### config.mk
export PLATFORM = asap7
export DESIGN_NAME = mpmc10_timeout_mon
export DESIGN_NICKNAME = d
export VERILOG_FILES = /design/src/rtl/mpmc10_pkg.sv /design/src/rtl/mpmc10_dwell_cnt.sv /design/src/rtl/mpmc10_timeout_mon.sv
export SDC_FILE = /design/constraint.sdc
export NUM_CORES = 1
export LEC_CHECK = 0
export BUFFER_PORTS_ARGS = -buffer_cell BUFx2_ASAP7_75t_R
export CAP_MARGIN = 20
export CORE_MARGIN = 1.2
export CORE_UTILIZATION = 58
export CORNER = TC
export CTS_CLUSTER_DIAMETER = 40
export DETAILED_ROUTE_END_ITERATION = 8
export GPL_TIMING_DRIVEN = 0
export PLACE_DENSITY = 0.92
export SYNTH_ARGS = -nofsm -noshare
export SYNTH_HDL_FRONTEND = slang
export SYNTH_SLANG_ARGS = --single-unit
### constraint.sdc
# times in ps, capacitances in fF
create_clock -name clk -period 562 [get_ports clk]
set_input_delay 112.4 -clock clk [delete_from_list [all_inputs] [get_ports clk]]
set_output_delay 112.4 -clock clk [all_outputs]
set_load 5 [all_outputs]
### src/rtl/mpmc10_pkg.sv
// mpmc10_pkg: shared controller constants and timeout-monitor state encoding.
package mpmc10_pkg;
    localparam logic [3:0] IDLE = 4'd0;
    localparam int DWELL_W = 10;
    localparam logic [DWELL_W-1:0] DWELL_MAX = '1;
    typedef enum logic [1:0] {TM_WATCH, TM_ABORT, TM_RECOVER, TM_FATAL} mpmc10_tomon_state_t;
endpackage

### src/rtl/mpmc10_dwell_cnt.sv
// mpmc10_dwell_cnt: counts consecutive cycles the controller holds one non-idle state.
module mpmc10_dwell_cnt
    import mpmc10_pkg::*;
(
    input  logic               clk,
    input  logic               rst,
    input  logic [3:0]         state,
    output logic [DWELL_W-1:0] dwell_d,
    output logic               dwell_adv
);
    logic [3:0]         prev_state_q;
    logic [DWELL_W-1:0] dwell_q;
    always_comb begin
        dwell_d   = (state == IDLE || state != prev_state_q) ? '0 :
                    (dwell_q == DWELL_MAX) ? dwell_q : dwell_q + 1'b1;
        // A held saturated count must not re-match the limit
        dwell_adv = dwell_d != dwell_q;
    end
    always_ff @(posedge clk) begin
        if (rst) begin
            prev_state_q <= IDLE;
            dwell_q      <= '0;
        end else begin
            prev_state_q <= state;
            dwell_q      <= dwell_d;
        end
    end
endmodule

### src/rtl/mpmc10_timeout_mon.sv
// mpmc10_timeout_mon: flags controller stalls, requests an abort, and escalates
// to a sticky fatal flag if the controller does not recover in time.
module mpmc10_timeout_mon
    import mpmc10_pkg::*;
#(
    parameter int ACK_TMO = 64,
    parameter int EVW     = 8
) (
    input  logic           clk,
    input  logic           rst,
    input  logic [3:0]     state,
    input  logic [9:0]     timeout_lim,
    input  logic           abort_ack,
    output logic           abort_req,
    output logic           timeout,
    output logic [3:0]     stuck_state,
    output logic [EVW-1:0] to_events,
    output logic           fatal
);
    localparam int WW = $clog2(ACK_TMO + 1);
    localparam logic [WW-1:0] WAIT_MAX = WW'(ACK_TMO);

    mpmc10_tomon_state_t fsm_q, fsm_d;
    logic [WW-1:0]       wait_q, wait_d, wait_inc;
    logic [3:0]          stuck_q, stuck_d;
    logic [EVW-1:0]      ev_q, ev_d;
    logic                timeout_q, timeout_d, abort_req_q, abort_req_d, fatal_q, fatal_d;
    logic [DWELL_W-1:0]  dwell_d;
    logic                dwell_adv, hit;

    mpmc10_dwell_cnt u_dwell (
        .clk       (clk),
        .rst       (rst),
        .state     (state),
        .dwell_d   (dwell_d),
        .dwell_adv (dwell_adv)
    );

    always_comb begin
        // Equality on a freshly advanced count: lowering the limit below dwell never fires
        hit       = timeout_lim != '0 && state != IDLE && dwell_adv && dwell_d == timeout_lim;
        wait_inc  = wait_q + 1'b1;
        fsm_d     = fsm_q;
        wait_d    = wait_q;
        stuck_d   = stuck_q;
        ev_d      = ev_q;
        timeout_d = 1'b0;
        unique case (fsm_q)
            TM_WATCH: if (hit) begin
                fsm_d     = TM_ABORT;
                wait_d    = '0;
                timeout_d = 1'b1;
                stuck_d   = state;
                ev_d      = (&ev_q) ? ev_q : ev_q + 1'b1;
            end
            TM_ABORT: begin
                wait_d = abort_ack ? '0 : wait_inc;
                fsm_d  = abort_ack ? TM_RECOVER : (wait_inc == WAIT_MAX) ? TM_FATAL : TM_ABORT;
            end
            TM_RECOVER: begin
                wait_d = (state == IDLE) ? '0 : wait_inc;
                fsm_d  = (state == IDLE) ? TM_WATCH : (wait_inc == WAIT_MAX) ? TM_FATAL : TM_RECOVER;
            end
            default: ;
        endcase
        abort_req_d = fsm_d == TM_ABORT;
        fatal_d     = fsm_d == TM_FATAL;
    end

    always_ff @(posedge clk) begin
        if (rst) begin
            fsm_q       <= TM_WATCH;
            wait_q      <= '0;
            stuck_q     <= '0;
            ev_q        <= '0;
            timeout_q   <= 1'b0;
            abort_req_q <= 1'b0;
            fatal_q     <= 1'b0;
        end else begin
            fsm_q       <= fsm_d;
            wait_q      <= wait_d;
            stuck_q     <= stuck_d;
            ev_q        <= ev_d;
            timeout_q   <= timeout_d;
            abort_req_q <= abort_req_d;
            fatal_q     <= fatal_d;
        end
    end

    assign abort_req   = abort_req_q;
    assign timeout     = timeout_q;
    assign stuck_state = stuck_q;
    assign to_events   = ev_q;
    assign fatal       = fatal_q;
endmodule

# Yosys cells after proc, flatten, opt, wreduce, memory -nomap -nowiden
# Index checks and enable logic that the tools add are counted.
[op_classes]
n_addsub = 3
n_eq_ne = 10
mux = 13
bitwise_logic = 2
n_reduce_logical = 14
[op_table]
columns = ["cell", "count"]
rows = [
  ["7-bit two-way mux", 3],
  ["7-bit one-hot mux with 3 select lines", 1],
  ["10-bit two-way mux", 2],
  ["10-bit by 1-bit adder with 10-bit output, second input constant", 1],
  ["10-bit == test", 1],
  ["10-bit == test, second input constant", 1],
  ["10-bit inequality test", 1],
  ["10-bit nonzero test", 1],
  ["8-bit by 1-bit adder with 8-bit output, second input constant", 1],
  ["2-bit two-way mux", 4],
  ["8-bit AND reduction", 1],
  ["7-bit by 1-bit adder with 7-bit output, second input constant", 1],
  ["7-bit == test, second input constant", 1],
  ["2-bit one-hot mux with 3 select lines", 1],
  ["2-bit by 1-bit == test with 1-bit output, second input constant", 2],
  ["2-bit == test, second input constant", 2],
  ["4-bit logical NOT", 1],
  ["4-bit inequality test", 1],
  ["2-bit AND reduction", 2],
  ["4-bit nonzero test", 1],
  ["1-bit logical AND", 3],
  ["3-bit AND reduction", 1],
  ["3-bit nonzero test", 1],
  ["2-bit logical NOT", 1],
  ["5 further kinds", 7],
]
[word_totals]
ff_bits = 38
out_inout_bits = 15
elab_cells = 51

# Longest topological paths before layout
# Gate-level depths: netlist of run 1.
[depth]
ltp_word = 9
mapped_depth = 12

# By module
# From an unflattened synthesis of run 1, not the netlist that was laid out.
[unflattened]
hier_cells = 236
hier_area_um2 = 30.618
[modules_own_cells]
columns = ["mod", "n_inst", "cells_per_inst", "area_per_inst_um2"]
rows = [
  ["mpmc10_timeout_mon", 1, 155, 19.552],
  ["mpmc10_dwell_cnt", 1, 81, 11.066],
]

# Worst setup path after synthesis of run 1
# OpenSTA, ideal clock, no wires.
[synth_path]
path_kind = "input to register"
startpoint = "in state[0]"
endpoint = "reg ev_q[7] (netlist: to_events[7])"
arrival_time_ps = 458.9
setup_slack_ps = 81.6
path_stages = 12
path_buffers = 3
cell_sequence = "NOR2x1 > OA211x2 > BUFx3 > OR3x1 > BUFx3 > OA21x2 > OR4x1 > OR3x1 > OR4x1 > BUFx3 > OR3x1 > AOI21x1"
[synth_between]
elab_chain_len = 7
word_cells_on_any_way = 11
cone_classes = "3 x eq/ne; 1 x mux; 7 x reduce/logical"
[synth_lines]
columns = ["element", "line", "source"]
rows = [
  ["from (decl)", "mpmc10_timeout_mon.sv:11", "input logic [3:0] state,"],
  ["4-bit inequality test / 4-bit logical NOT (equally long branches)", "mpmc10_dwell_cnt.sv:14", "dwell_d = (state == IDLE || state != prev_state_q) ? '0 :"],
  ["1-bit logical OR", "mpmc10_dwell_cnt.sv:14", ""],
  ["10-bit two-way mux", "mpmc10_dwell_cnt.sv:14", ""],
  ["10-bit inequality test", "mpmc10_dwell_cnt.sv:17", "dwell_adv = dwell_d != dwell_q;"],
  ["1-bit logical AND", "mpmc10_timeout_mon.sv:41", "hit = timeout_lim != '0 && state != IDLE && dwell_adv && dwell_d == timeout_lim;"],
  ["1-bit logical AND *", "mpmc10_timeout_mon.sv:41", ""],
  ["3-bit AND reduction (no source line) *", "--", ""],
  ["to (signal assigned)", "mpmc10_timeout_mon.sv:83", "ev_q <= ev_d;"],
  ["to (decl)", "mpmc10_timeout_mon.sv:26", "logic [EVW-1:0] ev_q, ev_d;"],
]
# Mark *: on every way between the ends. The rest lies on a longest branch, timed or not.
# A chain may end at the register's enable or synchronous reset.

# Worst setup path in the final report of run 1
# Same ends and word-level chain as after synthesis.

==> results of run 1 <==
==> registers in the layout (all words and copies together) (netlist names) <==
| name | count |
|---|---|
| u_dwell.dwell_q | 10 |
| to_events | 8 |
| wait_q | 7 |
| stuck_state | 4 |
| u_dwell.prev_state_q | 4 |
| fsm_q | 2 |
| abort_req | 1 |
| fatal | 1 |
| timeout | 1 |
==> cell families after synthesis <==
family	Yosys count
flip-flops	38
AO/OA/AOI/OAI	63
buffers and inverters	47
XOR/XNOR	10
AND/OR/NAND/NOR	110
==> worst reg2reg max path, stage delays in order (launching register included) <==
cell and delay (ps):
DFFHQNx1 79, OR4x1 65, NOR3x1 44, AOI21x1 31, OA21x2 31, OR4x1 40, OR3x1 31, OR4x1 49
BUFx3 38, OR3x1 37, AOI21x1 13
==> where the power goes <==
group | total (mW) | switching [mW] | internal (mW) | leakage [nW]
Sequential | 0.0799 | 0.000236 | 0.0797 | 8.34
Combinational | 0.0140 | 0.00739 | 0.00663 | 25.2
Clock | 0.0392 | 0.0262 | 0.0131 | 0.554
Total | 0.133 | 0.0338 | 0.0993 | 34.1
==> worst max-delay path by stage <==
stage | from | depth (start not counted) | slack [ps] | to
2_1_floorplan | state[0] | 12 | 82 | to_events[7]$_SDFFE_PP0P_
3_3_place_gp | state[0] | 13 | 29 | abort_req$_SDFF_PP0_
3_5_place_dp | state[0] | 13 | 28 | to_events[7]$_SDFFE_PP0P_
4_1_cts | state[0] | 13 | 87 | to_events[7]$_SDFFE_PP0P_
5_1_grt | state[0] | 13 | 75 | abort_req$_SDFF_PP0_
6_report | state[0] | 13 | 83 | to_events[7]$_SDFFE_PP0P_
==> synthesized netlist by cell type (2+ instances only) <==
| library cell | instances |
|---|---|
| OR5x1 | 4 |
| INVx1 | 36 |
| NOR3x1 | 6 |
| NAND2x1 | 14 |
| AND3x1 | 6 |
| AO32x1 | 6 |
| OA21x2 | 14 |
| OAI22x1 | 2 |
| OA31x2 | 2 |
| OR2x2 | 14 |
| OA211x2 | 11 |
| XNOR2x2 | 5 |
| OR3x1 | 18 |
| XOR2x2 | 5 |
| AND2x2 | 7 |
| OAI21x1 | 12 |
| AND4x1 | 3 |
| AOI21x1 | 4 |
| BUFx2 | 5 |
| BUFx3 | 5 |
| DFFHQNx1 | 38 |
| OR4x1 | 16 |
| NOR2x1 | 21 |
| AO21x1 | 11 |
==> placed cells by master, fill, tap and decap left out, drive strengths merged, types with 7 or more instances in the layout <==
cell type   n
AND2        7
AO21       11
BUF        47
DFFHQN     38
INV        37
NAND2      14
NOR2       21
OA21       14
OA211      11
OAI21      12
OR2        14
OR3        18
OR4        16
==> cell type report <==
class                   instances  area share
inverters                      36      0.0424
well taps                      54      0.0424
multi-input cells             183       0.517
clock inverters                 1     0.00196
flip-flops and latches         38       0.299
repair buffers                 30      0.0589
clock buffers                   6      0.0130
plain buffers                  11      0.0255
==> per-layer routing <==
layer / GRT usage / vias up / wire length [um]
M1: - / 1004 / -
M2: 0.160 / 1289 / 217
M3: 0.153 / 149 / 298
M4: 0.0243 / 32 / 52
M5: 0.0308 / 0 / 30
M6: 0 / 0 / 0
M7: 0 / - / 0
==> metrics.csv, run 1 <==
stage,metric,value,unit
outcome,outcome,completed,
power_and_ir_drop,Overall Power,0.133,mW
worst_setup_path,cell class contributing the biggest share of worst-path delay,simple AND/OR/NAND/NOR gates,
synth,most common flop cell mapped by yosys,DFFHQNx1,
synth,compound-cell area share of the yosys netlist,0.217,
synth,Synth cell types,27,
cts,Setup Buffers After CTS,0,
timing,Max Slew Vio Count,0,
floorplan,Rows,27,
worst_setup_path,"Cell Chain, Critical Path","BUFx2, NOR2x1, OA211x2, BUFx3, OR3x1, BUFx3, OA21x2, OR4x1, OR3x1, OR4x1, BUFx3, OR3x1, AOI21x1",
timing,setup violators final,0,
drt,DRC violations left,0,
timing,RSZ-0062 raised after global routing,false,
worst_hold_path,Worst Hold End,to_events[7]$_SDFFE_PP0P_,
timing,worst-margin pin slew,81.1,ps
synth,syn nets,285,
floorplan,die width,9.92,um
power_and_ir_drop,Peak VDD IR,899,uV
timing,skew final,5.19,ps
synth,Yosys warning count,1,
timing,min cycle time layout,479,ps
global_route,first-pass GRT wire length,981,um
worst_setup_path,reg2reg setup slack,90,ps
cts,# hold bufs at CTS,0,
finish,Multi-input gate area,19.2,um^2
placed_design,cell count after placement,352,
floorplan,IO Pins,32,
worst_setup_path,Bufs and invs on worst path,4,
cts,CTS Buf Count,5,
synth,post-synthesis adder-cell area fraction,0,
cts,Worst-path clk slew,36,ps
run,max-cap viol count,0,
global_route,GRT Overall Usage,0.0756,
cts,Clock Latency Late Sink,54,ps
placed_design,IO Port Bufs,30,
placed_design,Area after DPL,36.6,um^2
global_route,vias in the first global route,2258,
worst_setup_path,R2R depth,10,
worst_setup_path,Critical R2R Launch,u_dwell.dwell_q[6]$_SDFF_PP0_,
drt,Via density,6.89,
finish,Ant. Diodes,0,
placed_design,DP HPWL,466,um
timing,worst hold margin,56.4,ps
cts,post-CTS sizing,0,
timing,setup_tns,0,ps
synth,XOR/XNOR Fraction of Synth Area,0.0489,
floorplan,initial core utilization,0.604,
worst_setup_path,Slowest cell on crit path,OR4x1,
worst_setup_path,Critical Path Start Type,input port,
drt,wire length per cell,1.67,um
finish,# nets final,322,
timing,fmax,2090,MHz
timing,worst setup margin,82.6,ps
power_and_ir_drop,pwr/cell area,3590,nW/um^2
synth,"area leader, netlist",DFFHQNx1,
cts,clock buffer depth,2,
floorplan,chip height,9.92,um
worst_setup_path,crit-path max FO,10,
drt,drt first-iter violations,16,
synth,main combinational cell family by area after synthesis,simple AND/OR/NAND/NOR gates,
worst_hold_path,HP Class,reg2reg,
synth,Mean Syn Cell Area,0.122,um^2
worst_setup_path,R2R Path End,to_events[7]$_SDFFE_PP0P_,
worst_setup_path,Required @ worst endpoint,601,ps
floorplan,die area,98.4,um^2
timing,final cycle utilization of the critical path,0.853,
cts,CTS Sinks,38,
worst_setup_path,crit path DAT,518,ps
power_and_ir_drop,P_leak,34.1,nW
global_route,gr ovfl total,0,
worst_setup_path,critical path class,in2reg,
worst_setup_path,Setup crit end kind,flop,
floorplan,Core Area,54.3,um^2
placed_design,Place WS,27.5,ps
synth,asr flop ratio synth,0,
finish,"Cell Count, Final, Fillers Out",359,
cts,TritonCTS clock tree,done,
timing,final hold vios,0,
synth,#FFs+latches synth,38,
drt,routed vias,2474,
global_route,largest net degree at the start of global routing,12,
synth,Simple-Gate Fraction of Synth Area,0.320,
worst_hold_path,worst hold path depth,1,
synth,Mapped Cells,268,
drt,final wirelength,598,um
synth,Synth Cell Area,32.8,um^2
synth,Synth area leaders,"DFFHQNx1, NOR2x1, OR4x1",
finish,Reg area,11.1,um^2
finish,final design instance area without fill,37.1,um^2
drt,drt pass-1 iters,3,
finish,share of layout cells above drive strength 1,0.348,
synth,post-synthesis sequential area ratio,0.338,
finish,synthesis-to-layout area growth,13.2,%
worst_setup_path,largest stage delay on the critical path,49,ps
finish,Fill cells,295,
finish,Final Util,0.683,
drt,remaining antenna violation count,0,
synth,Yosys top cell area share,0.338,
placed_design,GPL Wtd Cong,0.578,
cts,Root Buffer,BUFx2,
cts,H-tree levels,2,
timing,relative slew slack,0.746,
worst_hold_path,worst hold path startpoint,to_events[7]$_SDFFE_PP0P_,
Power figures use the tool's default switching activity.
==> run 2: changes to the inputs <==
CORE_ASPECT_RATIO = 0.5   (was unset)
==> run 2 against run 1 <==
Hold slack improved by 1.1 ps. Critical path depth unchanged. Final area fell by 0.71%. Global-route usage barely moved. Total power grew 6.0%. Clock-buffer cell count up 2. Via count increased by 2.3%. Sequential cell count unchanged. Critical path type unchanged. Sequential share of layout area increased by 0.21 points. Combinational power is essentially flat.
==> metrics.csv, run 2 (synthesis gave the netlist of run 1 again) <==
stage,metric,value,unit,change
global_route,gr ovfl total,0,,unchanged
cts,post-CTS sizing,0,,unchanged
run,max-cap viol count,0,,unchanged
floorplan,Core Area,54.3,um^2,about the same
finish,most frequent cells in the layout,"BUFx2, DFFHQNx1, INVx1",,unchanged
power_and_ir_drop,share of total power in the clock network,0.334,,was 0.295
power_and_ir_drop,Int Pwr,0.108,mW,was 0.0993 mW
finish,# nets final,322,,unchanged
worst_setup_path,R2R depth,11,,was 10
worst_setup_path,Slowest cell on crit path,OR4x1,,unchanged
floorplan,initial core utilization,0.604,,about the same
worst_setup_path,reg2reg setup slack,93,ps,was 90 ps
power_and_ir_drop,P_leak,34.4,nW,was 34.1 nW
worst_setup_path,Setup crit end kind,flop,,unchanged
cts,CTS Buf Count,5,,unchanged
worst_hold_path,HP Class,reg2reg,,unchanged
global_route,largest net degree at the start of global routing,12,,unchanged
timing,worst-margin pin slew,80.2,ps,was 81.1 ps
worst_setup_path,cell class contributing the biggest share of worst-path delay,simple AND/OR/NAND/NOR gates,,unchanged
timing,min cycle time layout,481,ps,was 479 ps
power_and_ir_drop,Overall Power,0.141,mW,was 0.133 mW
cts,Worst-path clk slew,34,ps,was 36 ps
power_and_ir_drop,Peak VDD IR,1620,uV,was 899 uV
outcome,outcome,completed,,unchanged
finish,number of flip-flops under the largest register name,10,,unchanged
placed_design,GPL Wtd Cong,0.558,,was 0.578
placed_design,IO Port Bufs,30,,unchanged
floorplan,IO Pins,32,,unchanged
cts,# hold bufs at CTS,0,,unchanged
worst_setup_path,R2R Path End,to_events[7]$_SDFFE_PP0P_,,unchanged
worst_setup_path,crit path DAT,520,ps,was 518 ps
floorplan,die area,101,um^2,was 98.4 um^2
worst_setup_path,CP startpoint,state[0],,unchanged
timing,relative slew slack,0.749,,was 0.746
timing,final hold vios,0,,unchanged
cts,Clock Latency Late Sink,54,ps,about the same
worst_hold_path,worst hold path startpoint,to_events[7]$_SDFFE_PP0P_,,unchanged
timing,RSZ-0062 raised after global routing,false,,unchanged
finish,"Cell Count, Final, Fillers Out",344,,was 359
worst_hold_path,Worst Hold End,to_events[7]$_SDFFE_PP0P_,,unchanged
drt,final wirelength,604,um,was 598 um
worst_setup_path,Required @ worst endpoint,600,ps,was 601 ps
worst_setup_path,Crit path depth,13,,unchanged
cts,CTS Sinks,38,,unchanged
worst_setup_path,crit-path max FO,10,,unchanged
finish,Ant. Diodes,0,,unchanged
cts,Setup Buffers After CTS,0,,unchanged
drt,Via density,7.35,,was 6.89
global_route,vias in the first global route,2348,,was 2258
finish,final design instance area without fill,36.9,um^2,was 37.1 um^2
cts,H-tree levels,2,,unchanged
placed_design,cell count after placement,336,,was 352
power_and_ir_drop,sw frac,0.237,,was 0.254
global_route,GRT Overall Usage,0.0760,,was 0.0756
floorplan,chip height,7.72,um,was 9.92 um
finish,Fill cells,236,,was 295
power_and_ir_drop,Comb pwr share,0.100,,was 0.105
drt,wire length per cell,1.76,um,was 1.67 um
worst_setup_path,"Cell Chain, Critical Path","BUFx2, NOR2x1, OA211x2, BUFx3, OR3x1, BUFx3, OA21x2, OR4x1, OR3x1, OR4x1, BUFx3, OR3x1, AOI21x1",,unchanged
worst_setup_path,largest stage delay on the critical path,49,ps,about the same
drt,routed vias,2530,,was 2474
worst_setup_path,Critical Path Start Type,input port,,unchanged
finish,share of layout cells above drive strength 1,0.350,,was 0.348
power_and_ir_drop,switching pwr,0.0334,mW,was 0.0338 mW
global_route,first-pass GRT wire length,1.00,mm,was 981 um
timing,final cycle utilization of the critical path,0.856,,was 0.853
placed_design,DP HPWL,480,um,was 466 um
placed_design,Area after DPL,36.1,um^2,was 36.6 um^2
cts,TritonCTS clock tree,done,,unchanged
drt,drt first-iter violations,60,,was 16
drt,DRC violations left,0,,unchanged
timing,setup_tns,0,ps,unchanged
finish,synthesis-to-layout area growth,12.4,%,was 13.2%
timing,Max Slew Vio Count,0,,unchanged
worst_setup_path,Critical R2R Launch,u_dwell.dwell_q[1]$_SDFF_PP0_,,was u_dwell.dwell_q[6]$_SDFF_PP0_
worst_setup_path,Bufs and invs on worst path,4,,unchanged
power_and_ir_drop,pwr/cell area,3830,nW/um^2,was 3590 nW/um^2
cts,Root Buffer,BUFx2,,unchanged
cts,clock buffer depth,2,,unchanged
timing,fmax,2080,MHz,was 2090 MHz
drt,drt pass-1 iters,4,,was 3
timing,setup violators final,0,,unchanged
worst_setup_path,critical path class,in2reg,,unchanged
drt,remaining antenna violation count,0,,unchanged
floorplan,Rows,19,,was 27
timing,skew final,5.02,ps,was 5.19 ps
floorplan,die width,13.0,um,was 9.92 um
finish,register name with the most flops,u_dwell.dwell_q,,unchanged
worst_hold_path,worst hold path depth,1,,unchanged
power_and_ir_drop,Flop pwr share,0.566,,was 0.600
finish,"most common cell after layout, fill and taps aside",BUFx2,,unchanged
[run 2: changes by cell type in the layout (fill, tap and decap cells not counted)]
cell / before / now
BUFx10: 0 / 1
BUFx2: 40 / 41
INVx3: 1 / 0
[run 2: final cells by class]
type	count	area, um^2	share of cell area
sequential	38	11.1	0.301
buffer	11	0.948	0.0257
multi-input combinational	183	19.2	0.521
clock buffer	8	0.758	0.0206
timing repair buffer	30	2.19	0.0593
tap	38	1.11	0.0301
inverter	36	1.57	0.0427
[run 2: power by group through the flow]
stage	logic [mW]	registers, mW	clock network [mW]
CTS	0.0140	0.0799	0.0473
detailed placement	0.0139	0.0835	0
global placement	0.0137	0.0835	0
finish	0.0141	0.0799	0.0471
floorplan	0.00972	0.0835	0
global route	0.0146	0.0799	0.0500
[run 2: metrics by stage]
step | hold slack [ps] | utilization | worst slack, ps
floorplan | 54.3 | - | 81.6
global placement | 55.2 | 0.665 | 31.4
detailed placement | 58.0 | 0.665 | 27.5
CTS | 57.9 | 0.679 | 86.9
global route | 60.2 | 0.679 | 77.3
finish | 57.4 | 0.679 | 80.8
[run 2: worst max-delay path by stage]
| stage | to | slack [ps] |
|---|---|---|
| after global routing | to_events[7]$_SDFFE_PP0P_ | 77 |
| final | to_events[7]$_SDFFE_PP0P_ | 81 |
| after global placement | to_events[7]$_SDFFE_PP0P_ | 31 |
| after detailed placement | to_events[7]$_SDFFE_PP0P_ | 27 |
| after CTS | to_events[7]$_SDFFE_PP0P_ | 87 |
| after floorplan | to_events[7]$_SDFFE_PP0P_ | 82 |
[run 2: layer usage]
metal  global-route usage  wire, um  share of wire
M2                  0.154       209           0.35
M3                  0.156       300           0.50
M4                 0.0313        59          0.098
M5                 0.0307        33          0.055
M6                      0         0              0
M7                      0         0              0
